--- config.mk ---
export PLATFORM = asap7
export DESIGN_NAME = spy_readout_ctrl
export DESIGN_NICKNAME = d
export VERILOG_FILES = /design/src/rtl/spy_readout_ctrl.sv
export SDC_FILE = /design/constraint.sdc
export NUM_CORES = 1
export LEC_CHECK = 0
export ABC_AREA = 1
export ABC_CLOCK_PERIOD_IN_PS = 710
export BUFFER_PORTS_ARGS = -buffer_cell BUFx2_ASAP7_75t_R
export CAP_MARGIN = 40
export CORE_MARGIN = 1
export CORE_UTILIZATION = 61
export CORNER = BC
export CTS_CLUSTER_DIAMETER = 8
export DETAILED_ROUTE_END_ITERATION = 10
export MAX_ROUTING_LAYER = M5
export PLACE_DENSITY = 0.95
export SLEW_MARGIN = 20
export SYNTH_ARGS = -nofsm -noshare
export SYNTH_HDL_FRONTEND = slang
export SYNTH_SLANG_ARGS = --single-unit
--- constraint.sdc ---
# times in ps, capacitances in fF
create_clock -name clk -period 710 [get_ports clk]
set_input_delay 71 -clock clk [delete_from_list [all_inputs] [get_ports clk]]
set_output_delay 71 -clock clk [all_outputs]
set_load 5 [all_outputs]
--- src/rtl/spy_readout_ctrl.sv ---
// Spy buffer readout sequencer: arm, wait for fill (with timeout), then round-robin drain of
// each channel onto one valid/ready stream. Define SPY_HEADER_EN to prefix each block with a header.
module spy_readout_ctrl #(
    parameter int unsigned NCH         = 4,
    parameter int unsigned AW          = 11,
    parameter int unsigned DW          = 16,
    parameter int unsigned TIMEOUT_CYC = 1048576
) (
    input  logic              clk,
    input  logic              reset,
    input  logic              sw_arm,
    input  logic [NCH-1:0]    ch_mask,
    output logic [NCH-1:0]    ch_rearm,
    input  logic [NCH-1:0]    ch_full,
    output logic              rd_en,
    output logic [2:0]        rd_ch,
    output logic [AW-1:0]     rd_addr,
    input  logic [NCH*DW-1:0] rd_data,
    output logic              m_valid,
    input  logic              m_ready,
    output logic [DW-1:0]     m_data,
    output logic [2:0]        m_ch,
    output logic              m_last,
    output logic              busy,
    output logic              done,
    output logic              timeout_err
);
    localparam int unsigned   TW        = $clog2(TIMEOUT_CYC + 1);
    localparam logic [3:0]    NCH_L     = 4'(NCH);
    localparam logic [AW-1:0] LAST_ADDR = '1;

    typedef enum logic [2:0] {StIdle, StArm, StWait, StSelect, StRead, StDone} state_e;

    state_e          state_q, state_d;
    logic [NCH-1:0]  mask_q, mask_d;
    logic [7:0]      pend_q, pend_d;
    logic [2:0]      rr_q, rr_d, cur_q, cur_d;
    logic [TW-1:0]   cnt_q, cnt_d;
    logic            to_err_q, to_err_d;
    logic [NCH-1:0]  rearm_q, rearm_d;
    logic            done_q, done_d;
    logic [AW-1:0]   addr_q, addr_d;
    logic            issued_q, issued_d;
    logic            infl_q, infl_d, infl_last_q, infl_last_d;
    logic            out_v_q, out_v_d, out_last_q, out_last_d;
    logic [DW-1:0]   out_data_q, out_data_d;
    logic [2:0]      out_ch_q, out_ch_d;
    logic            skid_v_q, skid_v_d, skid_last_q, skid_last_d;
    logic [DW-1:0]   skid_data_q, skid_data_d;

    logic            sel_found;
    logic [2:0]      sel_idx;
    logic [3:0]      probe;
    logic [DW-1:0]   in_data;
    logic            pop, rd_en_c, all_full;
    logic [1:0]      load;

    // Round-robin pick: first pending channel at or after rr_q, wrapping.
    always_comb begin
        sel_found = 1'b0;
        sel_idx   = '0;
        probe     = '0;
        for (int unsigned i = 0; i < NCH; i++) begin
            probe = {1'b0, rr_q} + 4'(i);
            if (probe >= NCH_L) probe = probe - NCH_L;
            if (!sel_found && pend_q[probe[2:0]]) begin
                sel_found = 1'b1;
                sel_idx   = probe[2:0];
            end
        end
    end

    always_comb begin
        in_data = '0;
        for (int unsigned k = 0; k < NCH; k++) begin
            if (cur_q == 3'(k)) in_data = rd_data[k*DW +: DW];
        end
    end

    assign all_full = (ch_full & mask_q) == mask_q;
    assign pop      = out_v_q & m_ready;
    // Occupancy after this cycle's pop plus the read in flight must leave room for one more.
    assign load     = 2'(out_v_q) + 2'(skid_v_q) + 2'(infl_q) - 2'(pop);
    assign rd_en_c  = (state_q == StRead) && !issued_q && (load < 2'd2);

    always_comb begin
        state_d     = state_q;
        mask_d      = mask_q;
        pend_d      = pend_q;
        rr_d        = rr_q;
        cur_d       = cur_q;
        cnt_d       = cnt_q;
        to_err_d    = to_err_q;
        rearm_d     = '0;
        done_d      = 1'b0;
        addr_d      = addr_q;
        issued_d    = issued_q;
        infl_d      = rd_en_c;
        infl_last_d = rd_en_c && (addr_q == LAST_ADDR);
        out_v_d     = out_v_q;
        out_last_d  = out_last_q;
        out_data_d  = out_data_q;
        out_ch_d    = out_ch_q;
        skid_v_d    = skid_v_q;
        skid_last_d = skid_last_q;
        skid_data_d = skid_data_q;

        if (rd_en_c) begin
            addr_d = addr_q + 1'b1;
            if (addr_q == LAST_ADDR) issued_d = 1'b1;
        end

        if (pop) begin
            if (skid_v_q) begin
                out_data_d = skid_data_q;
                out_last_d = skid_last_q;
                skid_v_d   = 1'b0;
            end else begin
                out_v_d = 1'b0;
            end
        end
        if (infl_q) begin
            if (!out_v_d) begin
                out_v_d    = 1'b1;
                out_data_d = in_data;
                out_last_d = infl_last_q;
                out_ch_d   = cur_q;
            end else begin
                skid_v_d    = 1'b1;
                skid_data_d = in_data;
                skid_last_d = infl_last_q;
            end
        end

        unique case (state_q)
            StIdle: begin
                if (sw_arm) begin
                    mask_d   = ch_mask;
                    to_err_d = 1'b0;
                    if (ch_mask == '0) begin
                        state_d = StDone;
                    end else begin
                        rearm_d = ch_mask;
                        state_d = StArm;
                    end
                end
            end
            StArm: begin
                cnt_d   = '0;
                state_d = StWait;
            end
            StWait: begin
                cnt_d = cnt_q + 1'b1;
                // First two cycles ignore ch_full so the lock release can propagate.
                if (cnt_q >= TW'(2) && all_full) begin
                    pend_d  = 8'(mask_q);
                    state_d = StSelect;
                end else if (cnt_q == TW'(TIMEOUT_CYC - 1)) begin
                    to_err_d = 1'b1;
                    pend_d   = 8'(ch_full & mask_q);
                    state_d  = StSelect;
                end
            end
            StSelect: begin
                addr_d   = '0;
                issued_d = 1'b0;
                if (!sel_found) begin
                    state_d = StDone;
                end else begin
                    cur_d   = sel_idx;
                    state_d = StRead;
`ifdef SPY_HEADER_EN
                    out_v_d    = 1'b1;
                    out_data_d = {8'hA5, (DW-8)'(sel_idx)};
                    out_last_d = 1'b0;
                    out_ch_d   = sel_idx;
`endif
                end
            end
            StRead: begin
                if (pop && out_last_q) begin
                    pend_d[cur_q] = 1'b0;
                    rr_d          = (cur_q == 3'(NCH - 1)) ? 3'd0 : cur_q + 3'd1;
                    state_d       = StSelect;
                end
            end
            StDone: begin
                done_d  = 1'b1;
                state_d = StIdle;
            end
            default: state_d = StIdle;
        endcase
    end

    always_ff @(posedge clk) begin
        if (reset) begin
            state_q     <= StIdle;
            mask_q      <= '0;
            pend_q      <= '0;
            rr_q        <= '0;
            cur_q       <= '0;
            cnt_q       <= '0;
            to_err_q    <= 1'b0;
            rearm_q     <= '0;
            done_q      <= 1'b0;
            addr_q      <= '0;
            issued_q    <= 1'b0;
            infl_q      <= 1'b0;
            infl_last_q <= 1'b0;
            out_v_q     <= 1'b0;
            out_last_q  <= 1'b0;
            out_data_q  <= '0;
            out_ch_q    <= '0;
            skid_v_q    <= 1'b0;
            skid_last_q <= 1'b0;
            skid_data_q <= '0;
        end else begin
            state_q     <= state_d;
            mask_q      <= mask_d;
            pend_q      <= pend_d;
            rr_q        <= rr_d;
            cur_q       <= cur_d;
            cnt_q       <= cnt_d;
            to_err_q    <= to_err_d;
            rearm_q     <= rearm_d;
            done_q      <= done_d;
            addr_q      <= addr_d;
            issued_q    <= issued_d;
            infl_q      <= infl_d;
            infl_last_q <= infl_last_d;
            out_v_q     <= out_v_d;
            out_last_q  <= out_last_d;
            out_data_q  <= out_data_d;
            out_ch_q    <= out_ch_d;
            skid_v_q    <= skid_v_d;
            skid_last_q <= skid_last_d;
            skid_data_q <= skid_data_d;
        end
    end

    assign ch_rearm    = rearm_q;
    assign rd_en       = rd_en_c;
    assign rd_ch       = (state_q == StRead) ? cur_q : 3'd0;
    assign rd_addr     = addr_q;
    assign m_valid     = out_v_q;
    assign m_data      = out_data_q;
    assign m_ch        = out_ch_q;
    assign m_last      = out_last_q;
    assign busy        = (state_q != StIdle);
    assign done        = done_q;
    assign timeout_err = to_err_q;

endmodule
After elaboration in Yosys (flattened, before gate mapping)
Index checks and enable logic that the tools add are counted.
W data, S select, Z words.
Word-level totals
  register bits: 101
  latch bits: 0
  memory bits (writable): 0
  memory bits (read-only): 0
  bits of input ports: 76
  output and inout bits: 43
  logic and storage cells: 159
  memories kept: 0
Cells by class
  add/sub/neg operators: 13
  $mul: 0
  divide/modulo/power cells: 0
  magnitude comparators: 12
  equality and inequality tests: 16
  shifts and indexed selects: 0
  mux-type cells: 59
  bitwise operators: 8
  reduce and logical (&&, ||, !) cells: 31
Operators with widths (number)
  $mux W16: 8
  $mux W3: 15
  $pmux W21 S2: 1
  $mux W1: 24
  $mux W8: 3
  $add A21 B1 Y21 const B: 1
  $eq A21 B20 Y1 const B: 1
  $ge A21 B2 Y1 const B: 1
  $lt A3 B4 Y1 const B: 5
  $pmux W8 S2: 1
  $pmux W3 S5: 1
  $bmux W1 S3: 4
  $eq A3 B2 Y1 const B: 4
  $ge A4 B3 Y1 const B: 3
  $reduce_and A2 Y1: 6
  $sub A3 B3 Y3 const B: 4
  $add A11 B1 Y11 const B: 1
  $eq A11 B11 Y1 const B: 1
  $logic_and A1 B1 Y1: 9
  $add A3 B2 Y4 const B: 2
  $and A4 B4 Y4: 2
  $and A8 B8 Y8: 1
  $ne A2 B2 Y1 const B: 4
  $not A8 Y8: 1
  25 further kinds: 36

Logic depth before layout (Yosys ltp)
Gate-level depths: netlist (run 1).
  word-level depth: 16
  depth in mapped cells: 12

Least setup slack after synthesis (run 1)
Ideal clock, no wire load.
  path kind: in2reg
  start point: input m_ready
  end point: register skid_data_q[13]
  library setup time: 14.7 ps
  arrival: 220.0 ps
  slack: 475.3 ps
  cell stages on the path: 8
  path buffers: 2
  cells stage by stage: AND3x1 AO21x1 AND2x2 BUFx3 INVx3 BUFx2 AO21x1 AOI21x1
Between the ends
  word-level cells in the longest chain between the ends: 3
RTL lines
  start, declared: line 20  | input logic m_ready,
  $and A1 B1 Y1: line 81  | assign pop = out_v_q & m_ready;
  $mux W1: line 113  | if (pop) begin
  $reduce_and A2 Y1 (no source line)
  end signal, assigned: line 237  | skid_data_q <= skid_data_d;
  end, declared: line 49  | logic [DW-1:0] skid_data_q, skid_data_d;
No other way between the ends.
A chain may end at the register's enable or synchronous reset.

Worst setup path in the final report (run 1)
  start point: register state_q[0]
  end point: output rd_en
Between the ends
  word-level cells in the longest chain between the ends: 3
RTL lines
  start, declared: line 34  | state_e state_q, state_d;
  start signal, assigned: line 197  | state_q <= StIdle;
  start signal, assigned: line 218  | state_q <= state_d;
  $eq A3 B3 Y1: line 84  | assign rd_en_c = (state_q == StRead) && !issued_q && (load < 2'd2);
  $logic_and A1 B1 Y1 (2 in series): line 84
  end, declared: line 15  | output logic rd_en,
No other way between the ends.

==> results of run 1 <==
-- cells by family after synthesis --
logic type | count (synthesis)
buf+inv | 156
simple gates | 208
flops | 101
compound gates | 229
xor+xnor | 1
-- power breakdown --
| part | switching, µW | internal, µW |
|---|---|---|
| sequential | 8.83 | 229 |
| clock | 75.8 | 59.4 |
| combinational | 88.4 | 53.0 |
| total | 173 | 342 |
-- sequential cells by signal (all words and copies together), names as in the netlist, 3 cells and up --
| signal | cells |
|---|---|
| cur_q | 3 |
| ch_rearm | 4 |
| pend_q | 8 |
| rd_addr | 11 |
| cnt_q | 21 |
| mask_q | 4 |
| state_q | 3 |
| rr_q | 3 |
| skid_data_q | 16 |
| m_data | 16 |
| m_ch | 3 |
-- cell usage after synthesis (all sizes together) --
cell	instances	area (µm²)
OR4	5	0.525
NOR2	79	7.14
OAI21	20	2.33
NOR3	4	0.773
OA21	46	4.69
AO22	20	2.62
OA211	13	1.52
BUF	30	2.38
OAI22	2	0.292
AOI211	5	0.875
AOI22	1	0.146
XNOR2	1	0.160
INV	126	5.61
AO32	23	2.68
AO221	3	0.437
AND3	28	2.45
AND2	19	1.72
OR3	3	0.262
DFFHQN	101	29.5
AOI221	12	2.45
NAND2	50	4.49
OR5	2	0.233
AOI21	41	4.78
AND4	10	1.04
AO21	43	3.76
OR2	3	0.321
NAND3	5	1.06
-- worst max-delay path, delay by kind of cell, from the launching register on --
kind | cells | cell delay, ps
AND/OR/NAND/NOR | 3 | 103
flip-flops | 1 | 55
buffers and inverters | 1 | 23
-- stage by stage --
stage,total power [µW],utilization,worst slack (ps),cell area [µm²],hold slack [ps]
after floorplan,363,-,475,84.2,33.7
after global placement,384,0.683,352,92.9,34.9
after detailed placement,387,0.686,404,93.3,36.0
after CTS,514,0.700,404,95.2,31.8
after global routing,527,0.700,395,95.2,30.7
final,515,0.700,403,95.2,33.0
-- area by class of cell --
cell class / count / area (µm²) / share of cell area
clock buffer: 12 / 1.59 / 0.0167
clock inverter: 3 / 0.306 / 0.00322
inverter: 126 / 5.61 / 0.0589
multi-input combinational: 438 / 46.8 / 0.491
sequential: 101 / 29.5 / 0.309
tap: 86 / 2.51 / 0.0263
timing repair buffer: 120 / 8.98 / 0.0943
-- routing by layer --
| layer | GRT usage | share of wire | vias up |
|---|---|---|---|
| M7 | - | 0 | - |
| M6 | - | 0 | 0 |
| M5 | 0.0484 | 0.061 | 0 |
| M4 | 0.0285 | 0.10 | 119 |
| M3 | 0.242 | 0.50 | 479 |
| M2 | 0.254 | 0.33 | 3483 |
| M1 | - | - | 2552 |
-- path summary, 6_finish.rpt --
| kind | startpoint | to | slack (ps) | depth (start not counted) |
|---|---|---|---|---|
| worst max-delay path | state_q[0] | rd_en | 403 | 4 |
| worst min-delay path | ch_mask[2] | ch_rearm[2] | 33 | 2 |
| worst max register to register | rr_q[0] | cur_q[2] | 420 | 10 |
| worst min register to register | pend_q[7] | pend_q[7] | 38 | 1 |
==> results by group, run 1 <==
Detailed routing
  • Antenna Nets Post-Route: 0
  • WL M4: about 190 µm
  • DRC: 0
  • DR vias/cell: 7.49
  • Detailed-routing wirelength on M2: roughly 610 µm
  • Routed length per instance: 2.05 µm
  • First DRT Iteration DRCs: roughly 160
  • M3 wire len: ~900 µm
  • Final WL: 1820 µm
  • Via count: between 6000 and 7000
  • First-pass DRT Iterations: 4

Final layout
  • Filler instances: roughly 600
  • Most frequent cells in the layout: 122 x INVx1, 118 x BUFx2, 101 x DFFHQNx1
  • Commonest non-fill, non-tap cell in the layout: INVx1
  • Fraction of layout cells with a size suffix above 1: 0.290
  • Post-route insts no fill: approximately 890
  • Synth-to-layout area growth: 13.1%
  • Number of diodes: 0
  • Nets: 872

Run status
  • Status: finished, final reports clean

Clock tree
  • Clk buf depth: 2
  • Clk pin slew, worst setup/hold paths: between 20 and 25 ps
  • Buffer count from post-CTS setup fixing: 0
  • Worst skew pair latency: about 50 ps
  • Cell at the root of the clock tree: BUFx4
  • # hold bufs at CTS: 0
  • CTS tree: built
  • Total CTS buffers: 9
  • CTS Sinks: a little over 100
  • Post_cts resized: 0
  • # H-tree levels: 3

STA
  • RSZ-0062 raised after global routing: false
  • Hold violation count in the final report: 0
  • Clock Skew: between 3 and 4 ps
  • Slew HR: 0.548
  • Tcrit/Tclk final: 0.432
  • Endpoints failing setup: 0
  • Slew @ Worst Pin: ~140 ps
  • Fin. max-slew vios: 0
  • Fmax: approximately 3300 MHz
  • Fin crit period: ~310 ps
  • Final setup TNS: 0 ps

Worst hold path
  • Hold Path Class: input port to register

Die
  • Initial Util: 0.619
  • DIE WIDTH: about 14 µm
  • I/O pin total: about 120
  • Core area: 136 µm²
  • Number of placement rows: between 40 and 50
  • Die Ht: ~14 µm
  • Die ar.: roughly 190 µm²

Setup path
  • CP required: between 600 and 700 ps
  • Crit start category: register
  • Critical Path AT: ~240 ps
  • CP Capture Type: output port
  • Critical path's slowest cell: DFFHQNx1
  • Setup CP Type: register to output port
  • CP max FO: 19
  • Critical path cell sequence: NAND3x2 > NOR2x2 > AND2x2 > BUFx2
  • Max incr delay on CP: 55 ps

Yosys
  • Register bit total from synthesis: about 100
  • Mapped Cells: between 600 and 700
  • Synthesized Nets: roughly 770
  • Post-synthesis simple-gate area fraction: 0.238
  • Ys Warns: 1
  • Unique masters post-synth: 40
  • Mapped Area: 84.2 µm²
  • Avg Cell Area, Syn: around 0.12 µm²
  • Largest family of logic cells by synthesized area: compound AO/OA/AOI/OAI gates
  • XOR/XNOR Fraction of Synth Area: 0.00190
  • Compound-Gate Fraction of Synth Area: 0.316
  • Post-synthesis adder-cell area fraction: 0
  • Sequential-to-total area share from yosys stat: 0.350

GRT
  • Vias in the first global route: approximately 6300
  • Overall Global Routing Usage: 0.154
  • Largest net degree at the start of global routing: 38
  • GR Overflow Total: 0
  • First-pass GRT wire length: 2960 µm

Place
  • Post-DP HPWL: roughly 1400 µm
  • # placed instances: between 800 and 900
  • Gpl congestion: around 0.63
  • Port Buf Inserts: about 120

Job
  • Max_cap viols: 0

Power
  • Peak supply drop: just over 2000 µV
  • Lkg Pwr: roughly 0.057 µW
  • PwrDens: between 5000 and 6000 nW/µm²
(Power assumes the default switching activity.)
==> run 2: changes to the inputs <==
- ABC_AREA: 1 -> 0
- ABC_CLOCK_PERIOD_IN_PS: 710 -> 255
- CORE_UTILIZATION: 61 -> 51
- PLACE_DENSITY: 0.95 -> 0.88
- clock period: 710 -> 255 ps (I/O delays scaled with it)
==> run 2 against run 1 <==
  * Area after synthesis down 5.5%
  * Sequential share of layout area is 0.19 points higher
  * Clock power rose to 3.4 times the previous value
  * Final area decreased by 1.5%
  * Highest routed layer unchanged
==> results by group, run 2 <==
GRT
  • Overall Global Routing Usage: 0.133
  • GR Overflow Total: 0
  • Largest net degree at the start of global routing: 35
  • First-pass GRT wire length: approximately 2800 µm
  • Vias in the first global route: between 6000 and 7000

Setup path
  • Crit start category: register
  • Setup CP Type: register to output port
  • R2R Setup Slk: between 10 and 15 ps
  • Crit. Startpoint: state_q[1]
  • CP max FO: 10
  • Reg-to-Reg Start: cnt_q[3]
  • CP required: 230 ps
  • CP Capture Type: output port
  • Critical Path AT: about 220 ps

Detailed routing
  • DRC: 0
  • M3 wire len: 905 µm
  • Final WL: 1790 µm
  • Top sig layer: M5
  • WL M4: 194 µm
  • Detailed-routing wirelength on M2: about 640 µm
  • Routed length per instance: approximately 2.1 µm
  • DR vias/cell: between 7 and 8
  • Via count: 6459
  • First-pass DRT Iterations: 4
  • First DRT Iteration DRCs: roughly 170
  • Antenna Nets Post-Route: 0

STA
  • Worst hold slack: 8.11 ps
  • Fmax: 4080 MHz
  • Fin crit period: around 250 ps
  • Final setup TNS: 0 ps
  • Endpoints failing setup: 0
  • RSZ-0062 raised after global routing: false
  • Tcrit/Tclk final: 0.962
  • Clock Skew: roughly 3.3 ps
  • Hold violation count in the final report: 0
  • Slew @ Worst Pin: 136 ps
  • Fin. max-slew vios: 0
  • Slew HR: 0.576

Clock tree
  • Clk pin slew, worst setup/hold paths: around 22 ps
  • Total CTS buffers: 9
  • Buffer count from post-CTS setup fixing: 0
  • Cell at the root of the clock tree: BUFx4
  • CTS tree: built
  • Worst skew pair latency: 50 ps
  • # H-tree levels: 3
  • CTS Sinks: 100
  • Clk buf depth: 2

Yosys
  • Synthesized Nets: between 700 and 800
  • Top FF cell, synth: DFFHQNx1
  • Synth top area share: 0.366
  • Sequential-to-total area share from yosys stat: 0.366
  • Most frequent cell after synthesis: DFFHQNx1
  • Yosys top cell by area: DFFHQNx1
  • Mapped Cells: 644
  • Unique masters post-synth: 39
  • Register bit total from synthesis: 100
  • Mapped Area: about 80 µm²
  • Avg Cell Area, Syn: 0.124 µm²
  • Synth top area cells: DFFHQNx1 37%, OA211x2 5.9%, NAND2x1 5.5%, AO21x1 5.3%, INVx1 4.5%
  • Ys Warns: 1
  • Synth async-reset ratio: 0
  • Post-synth top cells: 100 x DFFHQNx1, 82 x INVx1, 50 x NAND2x1

Final layout
  • Number of diodes: 0
  • Fraction of layout cells with a size suffix above 1: 0.398
  • Number of flip-flops under the largest register name: 21
  • Nets: between 800 and 900
  • Synth-to-layout area growth: 17.8%
  • Filler instances: between 700 and 800
  • Top reg by flops: cnt_q
  • Most frequent cells in the layout: 127 x BUFx2, 98 x DFFHQNx1, 82 x INVx1
  • Commonest non-fill, non-tap cell in the layout: BUFx2

Power
  • PwrDens: 18300 nW/µm²
  • Lkg Pwr: roughly 0.062 µW
  • Peak supply drop: 5560 µV

Die
  • Die ar.: between 200 and 250 µm²
  • Number of placement rows: 45
  • Core area: about 150 µm²
  • I/O pin total: roughly 120
  • Die Ht: ~14 µm
  • Initial Util: 0.528
  • DIE WIDTH: 14.5 µm

Place
  • Gpl congestion: ~0.6
  • Port Buf Inserts: ~120
  • Post-DP HPWL: approximately 1300 µm

Worst hold path
  • Worst hold path startpoint: ch_mask[3]
  • Hold Path Class: input port to register

Run status
  • Status: finished, final reports clean

Job
  • Max_cap viols: 0
## run 2: routing by layer
layer  vias to the layer above  global-route usage
M3                         465               0.218
M1                        2521                   -
M5                           0              0.0253
M7                           -                   -
M6                           0                   -
M4                          59              0.0290
M2                        3414               0.223
## run 2: final timing paths
| path | endpoint | cells past startpoint |
|---|---|---|
| max | rd_en | 6 |
| min reg2reg | issued_q | 1 |
| max reg2reg | pend_q[1] | 7 |
| min | mask_q[3] | 3 |
## run 2: layout make-up
class                   instances  area, µm²  share of cell area
clock inverters                 2      0.175             0.00187
flip-flops and latches        100       29.2               0.311
repair buffers                157       12.1               0.129
inverters                      82       3.59              0.0382
clock buffers                  14       2.38              0.0253
well taps                      90       2.62              0.0280
multi-input cells             421       43.8               0.467
## run 2: cells by family after synthesis
| group | Yosys count | share of synthesized area |
|---|---|---|
| AOI/OAI and AO/OA | 197 | 0.289 |
| and+or+nand+nor | 218 | 0.250 |
| buffers and inverters | 123 | 0.0839 |
| adders and majority gates | 1 | 0.00165 |
| xor gates and xnor gates | 5 | 0.0101 |
| DFF | 100 | 0.366 |
## run 2: worst max-delay path, cell delays in order (launching register included)
cell and delay (ps):
DFFHQNx2 55, NAND2x1 22, NOR2x2 22, NAND3x1 21, BUFx3 21, INVx1 7
BUFx2 19
## run 2: per-stage QoR
step | instance area [µm²] | power [µW] | cells | worst slack, ps | util
after global routing | 93.8 | 1760 | 866 | 1.31 | 0.622
after CTS | 93.7 | 1720 | 865 | 4.89 | 0.621
after detailed placement | 90.6 | 1270 | 841 | 5.42 | 0.600
after global placement | 90.6 | 1260 | 841 | 8.57 | 0.600
after floorplan | 79.6 | 1190 | 644 | -2.57 | -
final | 93.8 | 1720 | 866 | 9.65 | 0.622
## run 2: where the power goes
group	internal, µW	switching, µW	leakage (µW)
clock network	256	205	0.00227
logic	268	306	0.0432
registers	648	34.5	0.0166
## run 2: repair_timing
action / CTS / global route
gates resized for setup: 0 / 2
hold buffers: 8 / 1
endpoints found under the setup margin: 0 / 3
endpoints found under the hold margin: 9 / 1
==> run 3: changes to the inputs <==
- RECOVER_POWER: not set -> 100
==> run 3 against run 2 <==
  * First-iteration DRC count rose by 0.59%
  * Via count rose by 0.43%
  * Non-clock buffer count did not move
  * Final cell count did not move
  * Critical path depth rose by 1
  * Clock skew barely moved
  * Die area did not move
  * Largest cell class unchanged
  * Highest routed layer unchanged
==> results by group, run 3 (synthesis gave the netlist of run 2 again) <==
Setup path
  • Crit start category: register
  • Critical path cell sequence: OR4x2 > OR4x1 > OR4x1 > OA211x2 > AO21x1 > NAND2x1 > OA211x2
  • CP max FO: 10
  • Buf/Inv on CP: 0
  • CP delay by family, top: simple AND/OR/NAND/NOR gates
  • Reg-to-Reg Start: cnt_q[3]
  • Critical path's slowest cell: DFFHQNx1
  • Critical Path AT: 293 ps
  • Setup CP Type: register to register
  • CP required: around 300 ps
  • Max incr delay on CP: 49 ps
  • Crit. Startpoint: cnt_q[3]
  • CP Capture Type: register

Place
  • Gpl congestion: slightly above 0.6
  • Port Buf Inserts: 118
  • DP Worst Slack: ~5.4 ps
  • Post-DP Area: between 90 and 100 µm²
  • Post-DP HPWL: 1340 µm
  • # placed instances: approximately 840

Worst hold path
  • Hold Path Class: input port to register
  • Worst hold path startpoint: ch_mask[3]

GRT
  • Vias in the first global route: between 6000 and 7000
  • Largest net degree at the start of global routing: 35
  • GR Overflow Total: 0
  • Overall Global Routing Usage: 0.133
  • First-pass GRT wire length: about 2800 µm

Die
  • I/O pin total: 119
  • Core area: roughly 150 µm²
  • Initial Util: 0.528
  • Die Ht: about 14 µm
  • Number of placement rows: 45
  • Die ar.: around 210 µm²
  • DIE WIDTH: approximately 14 µm

STA
  • Final setup TNS: 0 ps
  • Fin. max-slew vios: 0
  • RSZ-0062 raised after global routing: false
  • Tcrit/Tclk final: 0.986
  • Clock Skew: ~3.3 ps
  • Slew HR: 0.576
  • Hold violation count in the final report: 0
  • Fin crit period: ~250 ps
  • Final setup margin: roughly 3.7 ps
  • Slew @ Worst Pin: ~140 ps
  • Fmax: 3980 MHz
  • Endpoints failing setup: 0

Final layout
  • Synth-to-layout area growth: 17.5%
  • Filler instances: about 740
  • Flip-flop and latch area: a little under 30 µm²
  • Fraction of layout cells with a size suffix above 1: 0.396
  • Number of diodes: 0
  • Nets: 847
  • Number of flip-flops under the largest register name: 21
  • Top reg by flops: cnt_q
  • Most frequent cells in the layout: 134 x BUFx2, 98 x DFFHQNx1, 82 x INVx1
  • Area of the multi-input gates: between 40 and 50 µm²
  • Commonest non-fill, non-tap cell in the layout: BUFx2
  • Post-route insts no fill: 866
  • Final Instance Area: between 90 and 100 µm²

Power
  • PwrDens: about 18000 nW/µm²
  • Power Total: around 1700 µW
  • Lkg Pwr: just over 0.06 µW
  • Peak supply drop: approximately 5600 µV

Clock tree
  • # H-tree levels: 3
  • Cell at the root of the clock tree: BUFx4
  • Clk buf depth: 2
  • Worst skew pair latency: roughly 50 ps
  • Total CTS buffers: 9
  • CTS tree: built
  • Clk pin slew, worst setup/hold paths: about 22 ps
  • CTS Sinks: 100

Detailed routing
  • DRC: 0
  • DR vias/cell: approximately 7.5
  • Antenna Nets Post-Route: 0
  • First-pass DRT Iterations: 5
  • Routed length per instance: slightly above 2 µm
  • M3 wire len: about 900 µm
  • Final WL: around 1800 µm
  • WL M4: just under 200 µm
  • Via count: between 6000 and 7000
  • Detailed-routing wirelength on M2: ~650 µm
  • First DRT Iteration DRCs: 170

Run status
  • Status: finished, final reports clean

Job
  • Max_cap viols: 0
==> run 3: timing repair <==
item,in CTS,in global routing
setup endpoints to repair,0,3
gates resized for setup,0,2
setup buffers,0,0
hold endpoints to repair,9,1
hold buffers,8,1
==> run 3: per-stage QoR <==
stage / util / hold slack, ps
2_1_floorplan: - / 28.4
3_3_place_gp: 0.600 / 38.8
3_5_place_dp: 0.600 / 40.0
4_1_cts: 0.621 / 0.0258
5_1_grt: 0.620 / 5.31
6_report: 0.620 / 8.11
==> run 3: layout make-up <==
| type | count | area share |
|---|---|---|
| multi-input combinational | 421 | 0.467 |
| sequential | 100 | 0.312 |
| timing repair buffer | 157 | 0.127 |
| inverter | 82 | 0.0383 |
| tap | 90 | 0.0280 |
| clock buffer | 14 | 0.0254 |
| clock inverter | 2 | 0.00187 |
==> run 3: worst paths after layout <==
kind                                   to  slack (ps)  cells after the start
worst min-delay path            mask_q[3]           8                      3
worst max register to register  pend_q[1]           4                      7
worst max-delay path            pend_q[1]           4                      7
worst min register to register   issued_q          40                      1
==> run 3: worst min-delay path, stage by stage <==
cell and delay, ps:
BUFx2 11, BUFx2 13, OA211x2 21
==> run 3: routing by layer <==
metal | track usage | vias to the layer above | part of all wire
M1 | - | 2521 | -
M2 | 0.223 | 3442 | 0.36
M3 | 0.218 | 462 | 0.50
M4 | 0.0290 | 62 | 0.11
M5 | 0.0253 | 0 | 0.027
M6 | - | 0 | 0
M7 | - | - | 0
==> run 3: power by group <==
part / internal (µW) / switching (µW) / leakage [µW]
clock network: 256 / 205 / 0.00227
registers: 648 / 34.5 / 0.0166
logic: 264 / 306 / 0.0425
